### src/rtl/arp_request.sv
// ---------------------------------------------------------------------------
// arp_request
//
// ARP initiator. On a start pulse it latches the target IPv4 address and
// requests the shared tx arbiter. Once granted, it emits a 30-byte broadcast
// ARP request (ethertype first). It then watches the rx ARP payload stream
// for a reply from the target that is addressed to us. The sender MAC of
// that reply is captured into resolved_mac.
//
// Optional feature macro:
//   ARP_REQUEST_RETRY_EN - when defined, a reply timeout retransmits the
//                          request up to MAX_RETRIES times before failing.
//                          When undefined, a timeout fails immediately.
//
// Ports:
//   clock, reset_n          clock; asynchronous active-low reset
//   start, target_ip        begin resolving target_ip (sampled on start)
//   local_mac, local_ip     our own addresses
//   rx_enable, rx_data      received ARP payload stream (byte 0 = HTYPE MSB)
//   tx_enable               one-cycle grant from the tx arbiter
//   tx_request              waiting for a grant
//   tx_active, tx_data      outgoing byte stream
//   destination_mac         always broadcast
//   busy, done, fail        status / completion pulses
//   resolved, resolved_mac  sticky result and captured MAC
// ---------------------------------------------------------------------------
module arp_request #(
    parameter int TIMEOUT_CYCLES = 12_500_000,
    parameter int MAX_RETRIES    = 3
) (
    input  logic        clock,
    input  logic        reset_n,
    input  logic        start,
    input  logic [31:0] target_ip,
    input  logic [47:0] local_mac,
    input  logic [31:0] local_ip,
    input  logic        rx_enable,
    input  logic [7:0]  rx_data,
    input  logic        tx_enable,
    output logic        tx_request,
    output logic        tx_active,
    output logic [7:0]  tx_data,
    output logic [47:0] destination_mac,
    output logic        busy,
    output logic        done,
    output logic        fail,
    output logic        resolved,
    output logic [47:0] resolved_mac
);

    localparam int TIMER_W = (TIMEOUT_CYCLES > 1) ? $clog2(TIMEOUT_CYCLES) : 1;
    localparam logic [TIMER_W-1:0] TIMER_LOAD = TIMER_W'(TIMEOUT_CYCLES - 1);
    localparam logic [4:0] TX_LAST  = 5'd29;
    localparam logic [4:0] RX_LAST  = 5'd27;
    localparam logic [4:0] CNT_MAX  = 5'd31;

`ifdef ARP_REQUEST_RETRY_EN
    localparam int RETRY_W = (MAX_RETRIES > 0) ? $clog2(MAX_RETRIES + 1) : 1;
    localparam logic [RETRY_W-1:0] RETRY_MAX = RETRY_W'(MAX_RETRIES);
`endif

    typedef enum logic [2:0] {
        ST_IDLE  = 3'd0,
        ST_TXREQ = 3'd1,
        ST_TX    = 3'd2,
        ST_WAIT  = 3'd3,
        ST_FAIL  = 3'd4
    } state_t;

    // Byte k of the 240-bit request, MSB first.
    function automatic logic [7:0] frame_byte(input logic [239:0] frame,
                                              input logic [4:0]   idx);
        logic [7:0] lsb;
        lsb = 8'd232 - {idx, 3'b000};
        frame_byte = frame[lsb +: 8];
    endfunction

    // Byte sel (0 = MSB) of an IPv4 address.
    function automatic logic [7:0] ip_byte(input logic [31:0] ip,
                                           input logic [1:0]  sel);
        case (sel)
            2'd0:    ip_byte = ip[31:24];
            2'd1:    ip_byte = ip[23:16];
            2'd2:    ip_byte = ip[15:8];
            default: ip_byte = ip[7:0];
        endcase
    endfunction

    // Does rx byte idx agree with the reply we are looking for?
    // Bytes that are not checked always agree.
    function automatic logic rx_byte_ok(input logic [4:0]  idx,
                                        input logic [7:0]  data,
                                        input logic [31:0] exp_sender_ip,
                                        input logic [31:0] exp_target_ip);
        logic [4:0] off;
        off = idx - 5'd14;
        case (idx)
            5'd6:                         rx_byte_ok = (data == 8'h00);
            5'd7:                         rx_byte_ok = (data == 8'h02);
            5'd14, 5'd15, 5'd16, 5'd17:   rx_byte_ok = (data == ip_byte(exp_sender_ip, off[1:0]));
            5'd24, 5'd25, 5'd26, 5'd27:   rx_byte_ok = (data == ip_byte(exp_target_ip, idx[1:0]));
            default:                      rx_byte_ok = 1'b1;
        endcase
    endfunction

    state_t               state_r;
    state_t               state_nxt_s;
    logic [31:0]          req_ip_r;
    logic [4:0]           tx_cnt_r;
    logic [TIMER_W-1:0]   timer_r;
    logic                 rx_enable_d_r;
    logic                 in_frame_r;
    logic [4:0]           rx_cnt_r;
    logic [47:0]          hold_mac_r;
    logic                 done_r;
    logic                 resolved_r;
    logic [47:0]          resolved_mac_r;
    logic [239:0]         tx_frame_s;
    logic [4:0]           tx_idx_s;
    logic                 match_s;
    logic                 rx_rise_s;
`ifdef ARP_REQUEST_RETRY_EN
    logic [RETRY_W-1:0]   retry_cnt_r;
`endif

    assign tx_frame_s = {16'h0806, 16'h0001, 16'h0800, 8'h06, 8'h04, 16'h0001,
                         local_mac, local_ip, 48'h0, req_ip_r};

    // A frame only counts if it starts while we are already waiting, so an
    // rx_enable that was high before WAIT produces no rising edge here.
    assign rx_rise_s = rx_enable & ~rx_enable_d_r;

    // Last byte of a fully matching reply; takes priority over timer expiry.
    assign match_s = (state_r == ST_WAIT) & in_frame_r & rx_enable &
                     (rx_cnt_r == RX_LAST) &
                     rx_byte_ok(rx_cnt_r, rx_data, req_ip_r, local_ip);

    // Grant cycle emits byte 0 directly, so the index is 0 outside TX.
    assign tx_idx_s        = (state_r == ST_TX) ? tx_cnt_r : 5'd0;
    assign tx_request      = (state_r == ST_TXREQ);
    assign tx_active       = (state_r == ST_TX) | ((state_r == ST_TXREQ) & tx_enable);
    assign tx_data         = tx_active ? frame_byte(tx_frame_s, tx_idx_s) : 8'h00;
    assign destination_mac = 48'hFFFF_FFFF_FFFF;
    assign busy            = (state_r == ST_TXREQ) | (state_r == ST_TX) | (state_r == ST_WAIT);
    assign fail            = (state_r == ST_FAIL);
    assign done            = done_r;
    assign resolved        = resolved_r;
    assign resolved_mac    = resolved_mac_r;

    // State register.
    always_ff @(posedge clock or negedge reset_n) begin
        if (!reset_n) begin
            state_r <= ST_IDLE;
        end else begin
            state_r <= state_nxt_s;
        end
    end

    // Next-state logic.
    always_comb begin
        state_nxt_s = state_r;
        case (state_r)
            ST_IDLE: begin
                if (start) begin
                    state_nxt_s = ST_TXREQ;
                end else begin
                    state_nxt_s = ST_IDLE;
                end
            end
            ST_TXREQ: begin
                if (tx_enable) begin
                    state_nxt_s = ST_TX;
                end else begin
                    state_nxt_s = ST_TXREQ;
                end
            end
            ST_TX: begin
                if (tx_cnt_r == TX_LAST) begin
                    state_nxt_s = ST_WAIT;
                end else begin
                    state_nxt_s = ST_TX;
                end
            end
            ST_WAIT: begin
                if (match_s) begin
                    state_nxt_s = ST_IDLE;
                end else if (timer_r == '0) begin
`ifdef ARP_REQUEST_RETRY_EN
                    if (retry_cnt_r < RETRY_MAX) begin
                        state_nxt_s = ST_TXREQ;
                    end else begin
                        state_nxt_s = ST_FAIL;
                    end
`else
                    state_nxt_s = ST_FAIL;
`endif
                end else begin
                    state_nxt_s = ST_WAIT;
                end
            end
            ST_FAIL: begin
                state_nxt_s = ST_IDLE;
            end
            default: begin
                state_nxt_s = ST_IDLE;
            end
        endcase
    end

    // Request bookkeeping: target latch, tx byte counter, timer, result.
    always_ff @(posedge clock or negedge reset_n) begin
        if (!reset_n) begin
            req_ip_r       <= 32'h0;
            tx_cnt_r       <= 5'd0;
            timer_r        <= '0;
            done_r         <= 1'b0;
            resolved_r     <= 1'b0;
            resolved_mac_r <= 48'h0;
`ifdef ARP_REQUEST_RETRY_EN
            retry_cnt_r    <= '0;
`endif
        end else begin
            done_r <= 1'b0;
            case (state_r)
                ST_IDLE: begin
                    if (start) begin
                        req_ip_r   <= target_ip;
                        resolved_r <= 1'b0;
`ifdef ARP_REQUEST_RETRY_EN
                        retry_cnt_r <= '0;
`endif
                    end
                end
                ST_TXREQ: begin
                    if (tx_enable) begin
                        tx_cnt_r <= 5'd1;
                    end
                end
                ST_TX: begin
                    tx_cnt_r <= tx_cnt_r + 5'd1;
                    if (tx_cnt_r == TX_LAST) begin
                        timer_r <= TIMER_LOAD;
                    end
                end
                ST_WAIT: begin
                    if (match_s) begin
                        resolved_mac_r <= hold_mac_r;
                        resolved_r     <= 1'b1;
                        done_r         <= 1'b1;
                    end else if (timer_r == '0) begin
`ifdef ARP_REQUEST_RETRY_EN
                        if (retry_cnt_r < RETRY_MAX) begin
                            retry_cnt_r <= retry_cnt_r + 1'b1;
                        end
`endif
                    end else begin
                        timer_r <= timer_r - 1'b1;
                    end
                end
                default: begin
                end
            endcase
        end
    end

    // Rx reply parser: byte counter, discard flag, sender-MAC holding register.
    always_ff @(posedge clock or negedge reset_n) begin
        if (!reset_n) begin
            rx_enable_d_r <= 1'b0;
            in_frame_r    <= 1'b0;
            rx_cnt_r      <= 5'd0;
            hold_mac_r    <= 48'h0;
        end else begin
            rx_enable_d_r <= rx_enable;
            if (state_r != ST_WAIT) begin
                in_frame_r <= 1'b0;
            end else if (rx_rise_s) begin
                // Byte 0 (hardware type MSB) is not checked.
                in_frame_r <= 1'b1;
                rx_cnt_r   <= 5'd1;
            end else if (rx_enable && in_frame_r) begin
                if (rx_cnt_r != CNT_MAX) begin
                    rx_cnt_r <= rx_cnt_r + 5'd1;
                end
                if (!rx_byte_ok(rx_cnt_r, rx_data, req_ip_r, local_ip)) begin
                    in_frame_r <= 1'b0;
                end
                if ((rx_cnt_r >= 5'd8) && (rx_cnt_r <= 5'd13)) begin
                    hold_mac_r <= {hold_mac_r[39:0], rx_data};
                end
            end else begin
                in_frame_r <= 1'b0;
            end
        end
    end

endmodule

### config.mk
export PLATFORM = asap7
export DESIGN_NAME = arp_request
export DESIGN_NICKNAME = d
export VERILOG_FILES = /design/src/rtl/arp_request.sv
export SDC_FILE = /design/constraint.sdc
export NUM_CORES = 1
export LEC_CHECK = 0
export BUFFER_PORTS_ARGS = -buffer_cell BUFx2_ASAP7_75t_R
export CAP_MARGIN = 20
export CORE_MARGIN = 1
export CORE_UTILIZATION = 35
export CORNER = TC
export DETAILED_ROUTE_END_ITERATION = 10
export GPL_ROUTABILITY_DRIVEN = 0
export HOLD_SLACK_MARGIN = 15.0
export PLACE_DENSITY = 0.57
export SETUP_SLACK_MARGIN = 30.0
export SYNTH_ARGS = -nofsm -noshare
export SYNTH_HDL_FRONTEND = slang
export SYNTH_SLANG_ARGS = --single-unit
export TNS_END_PERCENT = 5
### constraint.sdc
# times in ps, capacitances in fF
create_clock -name clock -period 450 [get_ports clock]
set_input_delay 67.5 -clock clock [delete_from_list [all_inputs] [get_ports clock]]
set_output_delay 67.5 -clock clock [all_outputs]
set_load 1 [all_outputs]
==> impl_metrics.py, run 1 <==
metrics = {
    "cts": {
        "clock_latency_ps": 89,
        "cts_root_buf": "BUFx4",
        "numCtsBuffers": 17,
        "tritoncts": "done",
        "clkSinkCount": 169,
        "clkTransAtPathRegs_ps": 20,
        "cts.path.max_buffers": 2,
        "htree_levels": 4,
    },
    "floorplanning": {
        "die_w_um": 23.2,
        "die_h_um": 23.2,
        "die_area_um2": 537,
        "rows": 78,
        "ios": 235,
        "start_util_pct": 35.3,
        "fp.coreArea_um2": 445,
    },
    "layout": {
        "multiInputGateArea_um2": 79.4,
        "fill_cells": 2299,
        "finalNetCount": 1772,
        "utilization_pct": 45.5,
        "drive_above_1_share_pct": 39.8,
        "layout_commonest_cell": "BUFx2",
        "fin_cells": 1816,
        "final_cell_mix": "257 x BUFx2, 217 x TIEHIx1, 169 x DFFASRHQNx1",
        "synthToLayoutAreaGrowth_pct": 28.8,
        "diodes": 0,
        "regArea_um2": 64.1,
    },
    "run_status": {
        "outcome": "finished with violations",
        "violations": "setup timing",
    },
    "power": {
        "switching_share_pct": 39.4,
        "p_seq_share_pct": 29.1,
        "ir_worst_vdd_mv": 3.04,
        "p_sw_w": 0.000754,
        "p_per_area_mw_per_mm2": 9470,
        "clockPowerShare_pct": 21.3,
        "p_comb_share_pct": 49.6,
        "internal_power_w": 0.00116,
        "p_leak_nw": 180,
    },
    "routing": {
        "wl_um": 4010,
        "drt_iter0_markers": 284,
        "drc": 0,
        "vias": 12400,
        "dr.pass1.iters": 4,
        "wire_per_inst_um": 2.21,
        "antenna_left": 0,
        "vias_per_cell": 6.83,
    },
    "setup_path": {
        "end_kind": "primary output",
        "cp.required_ps": 383,
        "arrival_ps": 405,
        "ff2ff_path_depth": 11,
        "cp-start-kind": "flop",
        "path_class": "reg2out",
        "worstPathMaxFanout": 3,
    },
    "timing": {
        "period_needed_ps": 473,
        "fin_crit_sh_pct": 105,
        "relSlewSlack_pct": 32.6,
        "worst_slew_pin_slew_ps": 216,
        "clock_skew_ps": 6.64,
        "setup_viol": 70,
        "fin_ws_ps": -22.8,
        "hold_violations": 0,
        "hold_ws_ps": 24.2,
        "rsz0062_at_grt": "yes",
        "fmax_mhz": 2110,
        "slew_violations": 0,
    },
    "synth": {
        "avgSynthCellArea_um2": 0.134,
        "synth_cell_type_count": 40,
        "syn_inst": 1171,
        "syn_area_um2": 157,
        "ys_ff_latch": 169,
        "synth_top_area_share_pct": 40.8,
        "yosysWarnings": 1,
        "postSynth.asyncResetShare_pct": 100,
        "yosys-top-cells-area": "DFFASRHQNx1 41%, AOI21x1 7.1%, AND2x2 6.9%",
        "ys.flop_type": "DFFASRHQNx1",
        "yosysSeqAreaShare_pct": 40.8,
        "yosysTopAreaCell": "DFFASRHQNx1",
    },
    "place": {
        "hpwl_um": 2900,
        "placed_cells": 1672,
        "portBuffers": 186,
    },
    "grt": {
        "grt_max_degree": 66,
        "grt_first_pass_wirelength_um": 6070,
        "overflow": 0,
        "track_usage_pct": 8.83,
        "first_global_vias": 11600,
    },
    "min_path": {
        "hold_depth": 3,
        "hold_path.class": "in2reg",
    },
    "run": {
        "cap_viol_max_count": 0,
    },
}
through the flow:
step                setup WS [ps]  TNS (ps)  instance area, um2  power (W)
CTS                         -22.1      -142                 199    0.00188
global placement            -5.02      -104                 181    0.00140
detailed placement          -11.1      -302                 181    0.00140
global route                -31.0     -1379                 202    0.00198
finish                      -22.8      -611                 202    0.00191
floorplan                    31.0         0                 166    0.00124
flip-flops by register name, summed over array words and instances (netlist names):
register       flops
state_r            3
hold_mac_r        48
timer_r           24
rx_enable_d_r      1
resolved_mac      48
done               1
tx_cnt_r           5
rx_cnt_r           5
in_frame_r         1
req_ip_r          32
resolved           1
path summary, 6_finish.rpt:
check                          startpoint                to  slack (ps)
max in group asynchronous         reset_n  resolved_mac[47]         302
setup / recovery               state_r[2]        tx_data[4]         -23
hold / removal                 rx_data[6]     hold_mac_r[6]          24
setup reg to reg              rx_cnt_r[1]        timer_r[3]         -19
hold reg to reg            hold_mac_r[41]  resolved_mac[41]          54
min in group asynchronous         reset_n   resolved_mac[8]          36
layout make-up:
type / count / area share, %
inverter: 118 / 2.61
sequential: 169 / 31.7
clock buffer: 18 / 1.77
timing repair buffer: 371 / 16.1
multi-input combinational: 753 / 39.3
tie: 217 / 4.70
tap: 156 / 2.25
clock inverter: 14 / 1.62
routing by layer:
layer	wire length (um)	track usage, %
M7	0	0
M6	0	0
M4	353	3.12
M3	2000	18.1
M2	1510	19.5
M5	146	2.43
cells by family after synthesis:
| kind of cell | after synthesis | synth area share [%] |
|---|---|---|
| AO/OA/AOI/OAI | 348 | 25.3 |
| buffers and inverters | 249 | 10.2 |
| XOR/XNOR | 3 | 0.307 |
| other | 1 | 0.0279 |
| flip-flops | 169 | 40.8 |
| AND/OR/NAND/NOR | 401 | 23.4 |
synthesized netlist by cell type, types with 19 or more instances:
cell type      n
AND3x1        72
OR3x1         24
DFFASRHQNx1  169
OA21x2        26
AO32x1        19
NOR2x1        48
AOI21x1       96
OR2x2         19
BUFx2        106
INVx1        115
OA211x2       32
AND2x2       124
AO21x1       121
NAND2x1       52
AND4x1        24
critical path: stages (launching register included):
cell and delay, ps:
DFFASRHQNx1 78, BUFx3 30, INVx2 9, OR3x2 41
OR3x1 32, OA211x2 36, OR3x1 34, AO32x1 33
BUFx3 20
repair_timing:
| item | 4_1_cts | 5_1_grt |
|---|---|---|
| setup buffers | 12 | 14 |
| setup endpoints to repair | 84 | 83 |
| gates resized for setup | 63 | 35 |
| gates cloned | 3 | 5 |
| hold buffers | 78 | 0 |
| hold endpoints to repair | 108 | 0 |
| pin swaps | 43 | 19 |
power by group through the flow:
stage          Combinational, W  Sequential, W  Clock, W
6_report               0.000949       0.000557  0.000408
5_1_grt                0.000987       0.000561  0.000429
4_1_cts                0.000912       0.000557  0.000415
3_5_place_dp           0.000831       0.000568         0
3_3_place_gp           0.000827       0.000569         0
2_1_floorplan          0.000685       0.000551         0
Power figures use the tool's default switching activity.
==> run 2: changes to the inputs <==
--- a/config.mk
+++ b/config.mk
@@ -13,7 +13,7 @@
 export DETAILED_ROUTE_END_ITERATION = 10
 export GPL_ROUTABILITY_DRIVEN = 0
 export HOLD_SLACK_MARGIN = 15.0
-export PLACE_DENSITY = 0.57
+export PLACE_DENSITY = 0.62
 export SETUP_SLACK_MARGIN = 30.0
 export SYNTH_ARGS = -nofsm -noshare
 export SYNTH_HDL_FRONTEND = slang
==> constraint.sdc (replaced) <==
# times in ps, capacitances in fF
create_clock -name clock -period 450 [get_ports clock]
set_input_delay 67.5 -clock clock [delete_from_list [all_inputs] [get_ports clock]]
set_output_delay 67.5 -clock clock [all_outputs]
set_load 10 [all_outputs]
==> run 2 against run 1 <==
  * The flow still finishes with violations (setup timing)
  * Setup slack got worse by 9.5 ps
  * Design area is 0.54% lower
  * Total power grew 1.9%
  * Register-to-register slack better by 9 ps
  * Largest power group unchanged
  * Highest routed layer unchanged
==> impl_metrics.py, run 2 (synthesized netlist as in run 1, its figures left out) <==
metrics = {
    "timing": {
        "fin_crit_sh_pct": 107,
        "fmax_mhz": 2070,
        "setup_viol": 51,
        "relSlewSlack_pct": 23.2,
        "fin_ws_ps": -32.3,
        "hold_ws_ps": 23.2,
        "worst_slew_pin_slew_ps": 246,
        "slew_violations": 0,
        "rsz0062_at_grt": "yes",
        "clock_skew_ps": 8.69,
        "period_needed_ps": 482,
        "finalSetupTns_ps": -390,
        "hold_violations": 0,
    },
    "grt": {
        "track_usage_pct": 8.97,
        "grt_use_m4_pct": 3.41,
        "grt_max_degree": 84,
        "overflow": 0,
        "busiest_layer": "M2",
        "m2_usage_pct": 19.8,
        "grt_first_pass_wirelength_um": 6150,
        "m3_usage_pct": 18.2,
        "first_global_vias": 11600,
    },
    "place": {
        "portBuffers": 186,
        "hpwl_um": 2920,
        "placed_cells": 1677,
    },
    "layout": {
        "finalNetCount": 1764,
        "utilization_pct": 45.2,
        "drive_above_1_share_pct": 39.6,
        "fin_cells": 1808,
        "fill_cells": 2257,
        "layout_commonest_cell": "BUFx2",
        "synthToLayoutAreaGrowth_pct": 28.1,
        "final_cell_mix": "259 x BUFx2, 217 x TIEHIx1, 169 x DFFASRHQNx1",
        "diodes": 0,
    },
    "setup_path": {
        "cp.required_ps": 383,
        "worstPathMaxFanout": 7,
        "cp-start-kind": "flop",
        "end_kind": "primary output",
        "path_class": "reg2out",
        "arrival_ps": 415,
    },
    "run_status": {
        "violations": "setup timing",
        "outcome": "finished with violations",
    },
    "floorplanning": {
        "rows": 78,
        "die_w_um": 23.2,
        "die_h_um": 23.2,
        "fp.coreArea_um2": 445,
        "start_util_pct": 35.3,
        "ios": 235,
        "die_area_um2": 537,
    },
    "power": {
        "switching_share_pct": 40.8,
        "internal_power_w": 0.00116,
        "p_per_area_mw_per_mm2": 9700,
        "ir_worst_vdd_mv": 3.56,
        "clockPowerShare_pct": 20.4,
        "p_sw_w": 0.000795,
        "p_comb_share_pct": 51.3,
        "p_seq_share_pct": 28.3,
        "p_leak_nw": 178,
    },
    "cts": {
        "htree_levels": 4,
        "tritoncts": "done",
        "numCtsBuffers": 17,
        "clkTransAtPathRegs_ps": 19,
        "cts_root_buf": "BUFx4",
        "cts.path.max_buffers": 2,
        "clock_latency_ps": 93,
        "clkSinkCount": 169,
    },
    "routing": {
        "dr.pass1.iters": 4,
        "wire_per_inst_um": 2.17,
        "wl_um": 3930,
        "drc": 0,
        "vias_per_cell": 6.79,
        "drt_iter0_markers": 387,
        "vias": 12300,
        "antenna_left": 0,
    },
    "run": {
        "cap_viol_max_count": 0,
    },
    "min_path": {
        "hold_path.class": "in2reg",
    },
}
==> run 2: power groups by stage <==
stage          sequential (W)  combinational, W  clock [W]
2_1_floorplan        0.000551          0.000746          0
3_3_place_gp         0.000563          0.000888          0
3_5_place_dp         0.000563          0.000894          0
4_1_cts              0.000552          0.000980   0.000404
5_1_grt              0.000557           0.00104   0.000418
6_report             0.000553           0.00100   0.000397
==> run 2: what timing repair did <==
item                       in CTS  in global routing
hold buffers                   77                  5
resized for setup             104                  8
hold endpoints to repair      104                  5
cloned                          4                  0
setup buffers                   9                  4
setup endpoints to repair      84                 85
pin swaps                      43                 16
==> run 2: final cells by class <==
class | count | area [um2] | area share, %
Clock buffer | 20 | 3.85 | 1.91
Clock inverter | 12 | 2.46 | 1.23
Inverter | 118 | 5.29 | 2.63
Multi-Input combinational cell | 753 | 79.9 | 39.7
Sequential cell | 169 | 64.1 | 31.9
Tap cell | 156 | 4.55 | 2.26
Tie cell | 217 | 9.49 | 4.72
Timing Repair Buffer | 363 | 31.4 | 15.6
==> run 2: critical path, cell delays in order, from the launching register on <==
cell         delay [ps]
DFFASRHQNx1          76
AND3x4               45
AND3x4               37
BUFx12f              22
OA211x2              35
OR3x1                39
AO32x1               37
BUFx6f               25
==> run 2: metal layers <==
| layer | wire (um) | vias up |
|---|---|---|
| M3 | 1970 | 704 |
| M2 | 1440 | 6731 |
| M5 | 148 | 0 |
| M4 | 372 | 144 |
| M7 | 0 | - |
| M6 | 0 | 0 |
| M1 | - | 4698 |
==> run 2: path summary, 6_finish.rpt <==
| check | from | to | slack (ps) | cells past startpoint |
|---|---|---|---|---|
| min in group asynchronous | reset_n | hold_mac_r[0] | 36 | 3 |
| worst min register to register | hold_mac_r[44] | resolved_mac[44] | 53 | 1 |
| worst min-delay path | tx_enable | state_r[0] | 23 | 4 |
| worst max register to register | rx_cnt_r[1] | resolved_mac[29] | -10 | 13 |
| worst max-delay path | state_r[0] | tx_data[6] | -32 | 7 |
| max in group asynchronous | reset_n | hold_mac_r[30] | 318 | 4 |
==> run 2: metrics by stage <==
stage | worst slack (ps) | area (um2) | total power (W)
finish | -32.3 | 201 | 0.00195
global route | -43.5 | 201 | 0.00202
CTS | -29.0 | 200 | 0.00194
detailed placement | -10.9 | 182 | 0.00146
global placement | -6.10 | 182 | 0.00145
floorplan | 31.0 | 166 | 0.00130
==> run 3: changes to the inputs <==
--- a/config.mk
+++ b/config.mk
@@ -14,7 +14,6 @@
 export GPL_ROUTABILITY_DRIVEN = 0
 export HOLD_SLACK_MARGIN = 15.0
 export PLACE_DENSITY = 0.62
-export SETUP_SLACK_MARGIN = 30.0
 export SYNTH_ARGS = -nofsm -noshare
 export SYNTH_HDL_FRONTEND = slang
 export SYNTH_SLANG_ARGS = --single-unit
==> constraint.sdc (replaced) <==
# times in ps, capacitances in fF
create_clock -name clock -period 450 [get_ports clock]
set_input_delay 67.5 -clock clock [delete_from_list [all_inputs] [get_ports clock]]
set_output_delay 67.5 -clock clock [all_outputs]
set_load 2 [all_outputs]
==> run 3 against run 2 <==
  * The run still ends with setup timing unresolved
  * Clock-buffer cell count up 1
  * First-iteration DRC count fell by 19%
  * Worst hold slack better by 2.2 ps
  * Global-route usage is 0.41 points lower
  * Critical path type unchanged
  * Largest power group unchanged
==> impl_metrics.py, run 3 (synthesized netlist as in run 1, its figures left out) <==
metrics = {
    "setup_path": {
        "worstPathMaxFanout": 14,
        "ff2ff_path_depth": 11,
        "startpoint": "state_r[1]",
        "end_kind": "primary output",
        "path_class": "reg2out",
        "arrival_ps": 405,
        "r2r_end": "resolved_mac[40]",
        "cp.required_ps": 383,
        "crit-reg2reg-launch": "rx_cnt_r[1]",
        "r2r_setup_slack_ps": -12,
        "cp-start-kind": "flop",
        "endpoint": "tx_data[2]",
    },
    "floorplanning": {
        "rows": 78,
        "ios": 235,
        "die_h_um": 23.2,
        "die_area_um2": 537,
        "fp.coreArea_um2": 445,
        "start_util_pct": 35.3,
        "die_w_um": 23.2,
    },
    "cts": {
        "htree_levels": 4,
        "cts.path.max_buffers": 2,
        "numCtsBuffers": 17,
        "cts_root_buf": "BUFx4",
        "clock_latency_ps": 95,
        "clkTransAtPathRegs_ps": 18,
        "clkSinkCount": 169,
        "tritoncts": "done",
    },
    "place": {
        "portBuffers": 186,
        "placed_cells": 1667,
        "hpwl_um": 2900,
        "placed_area_um2": 181,
    },
    "layout": {
        "final_cell_mix": "263 x BUFx2, 217 x TIEHIx1, 169 x DFFASRHQNx1",
        "drive_above_1_share_pct": 38.4,
        "diodes": 0,
        "finalNetCount": 1754,
        "synthToLayoutAreaGrowth_pct": 24.9,
        "fin_area_um2": 196,
        "fin_cells": 1797,
        "layout_commonest_cell": "BUFx2",
        "fill_cells": 2297,
    },
    "timing": {
        "hold_violations": 0,
        "fin_crit_sh_pct": 105,
        "slew_violations": 0,
        "setup_viol": 69,
        "clock_skew_ps": 14.9,
        "fmax_mhz": 2120,
        "fin_ws_ps": -22.5,
        "period_needed_ps": 473,
        "worst_slew_pin_slew_ps": 163,
        "relSlewSlack_pct": 49.0,
        "rsz0062_at_grt": "yes",
    },
    "run_status": {
        "outcome": "finished with violations",
        "violations": "setup timing",
    },
    "routing": {
        "drt_iter0_markers": 313,
        "dr.pass1.iters": 4,
        "vias": 12100,
        "wire_per_inst_um": 2.12,
        "wl_um": 3810,
        "vias_per_cell": 6.74,
        "antenna_left": 0,
        "drc": 0,
    },
    "power": {
        "fin_total_pwr_w": 0.00185,
        "ir_worst_vdd_mv": 2.97,
        "p_leak_nw": 167,
        "p_per_area_mw_per_mm2": 9450,
    },
    "grt": {
        "first_global_vias": 11500,
        "grt_max_degree": 67,
        "track_usage_pct": 8.56,
        "grt_first_pass_wirelength_um": 5920,
        "overflow": 0,
    },
    "min_path": {
        "hold_path.class": "in2reg",
    },
    "run": {
        "cap_viol_max_count": 0,
    },
}
==> run 3: cell types whose count changed in the layout (fill, tap and decap cells not counted), sizes merged <==
cell     previous run  this run
BUF               383       375
CKINVDC             5         2
AND3               73        72
INV               125       126
==> run 3: timing repair <==
item,4_1_cts,5_1_grt
endpoints found under the hold margin,113,9
hold buffers,77,8
setup buffers,12,1
cloned,1,0
pin swaps,9,3
resized for setup,50,4
endpoints found under the setup margin,69,79
==> run 3: per-stage QoR <==
step | TNS, ps | worst slack [ps] | utilization [%] | hold slack [ps]
floorplan | 0 | 31.0 | - | 46.3
global placement | -406 | -10.4 | 40.7 | 59.4
detailed placement | -717 | -15.1 | 40.7 | 60.7
CTS | -434 | -22.3 | 43.9 | 20.4
global route | -1305 | -35.2 | 44.1 | 17.9
finish | -613 | -22.5 | 44.1 | 25.5
==> run 3: area by class of cell <==
cell class	count	area [um2]	area share (%)
Multi-Input combinational cell	752	77.7	39.6
Clock buffer	21	3.99	2.04
Clock inverter	10	1.46	0.744
Sequential cell	169	64.1	32.7
Inverter	118	5.29	2.70
Tie cell	217	9.49	4.84
Tap cell	156	4.55	2.32
Timing Repair Buffer	354	29.5	15.0
==> run 3: critical path: stages, from the launching register on <==
cell and delay [ps]:
DFFASRHQNx1 66, INVx2 15, AND3x4 42, NAND2x2 21
BUFx6f 29, AO221x1 32, OA211x2 35, OA22x2 27
OA21x2 24, BUFx3 19
==> run 3: per-layer routing <==
layer	GRT usage [%]	wire length (um)	part of all wire (%)
M2	19.1	1450	38
M3	17.5	1890	49
M4	3.10	346	9.1
M5	2.11	131	3.4
M6	0	0	0
M7	0	0	0
==> run 3: worst min path at each step <==
stage,endpoint,depth (start not counted),from,slack [ps]
after CTS,hold_mac_r[5],3,rx_data[5],20
after global placement,resolved_mac[44],1,hold_mac_r[44],59
after detailed placement,resolved_mac[47],1,hold_mac_r[47],61
after floorplan,done,0,reset_n,46
final,req_ip_r[30],4,target_ip[30],25
after global routing,req_ip_r[7],4,target_ip[7],18
==> run 3: where the power goes <==
part           internal, W  switching (W)
clock             0.000196       0.000184
sequential        0.000478      0.0000768
combinational     0.000462       0.000455
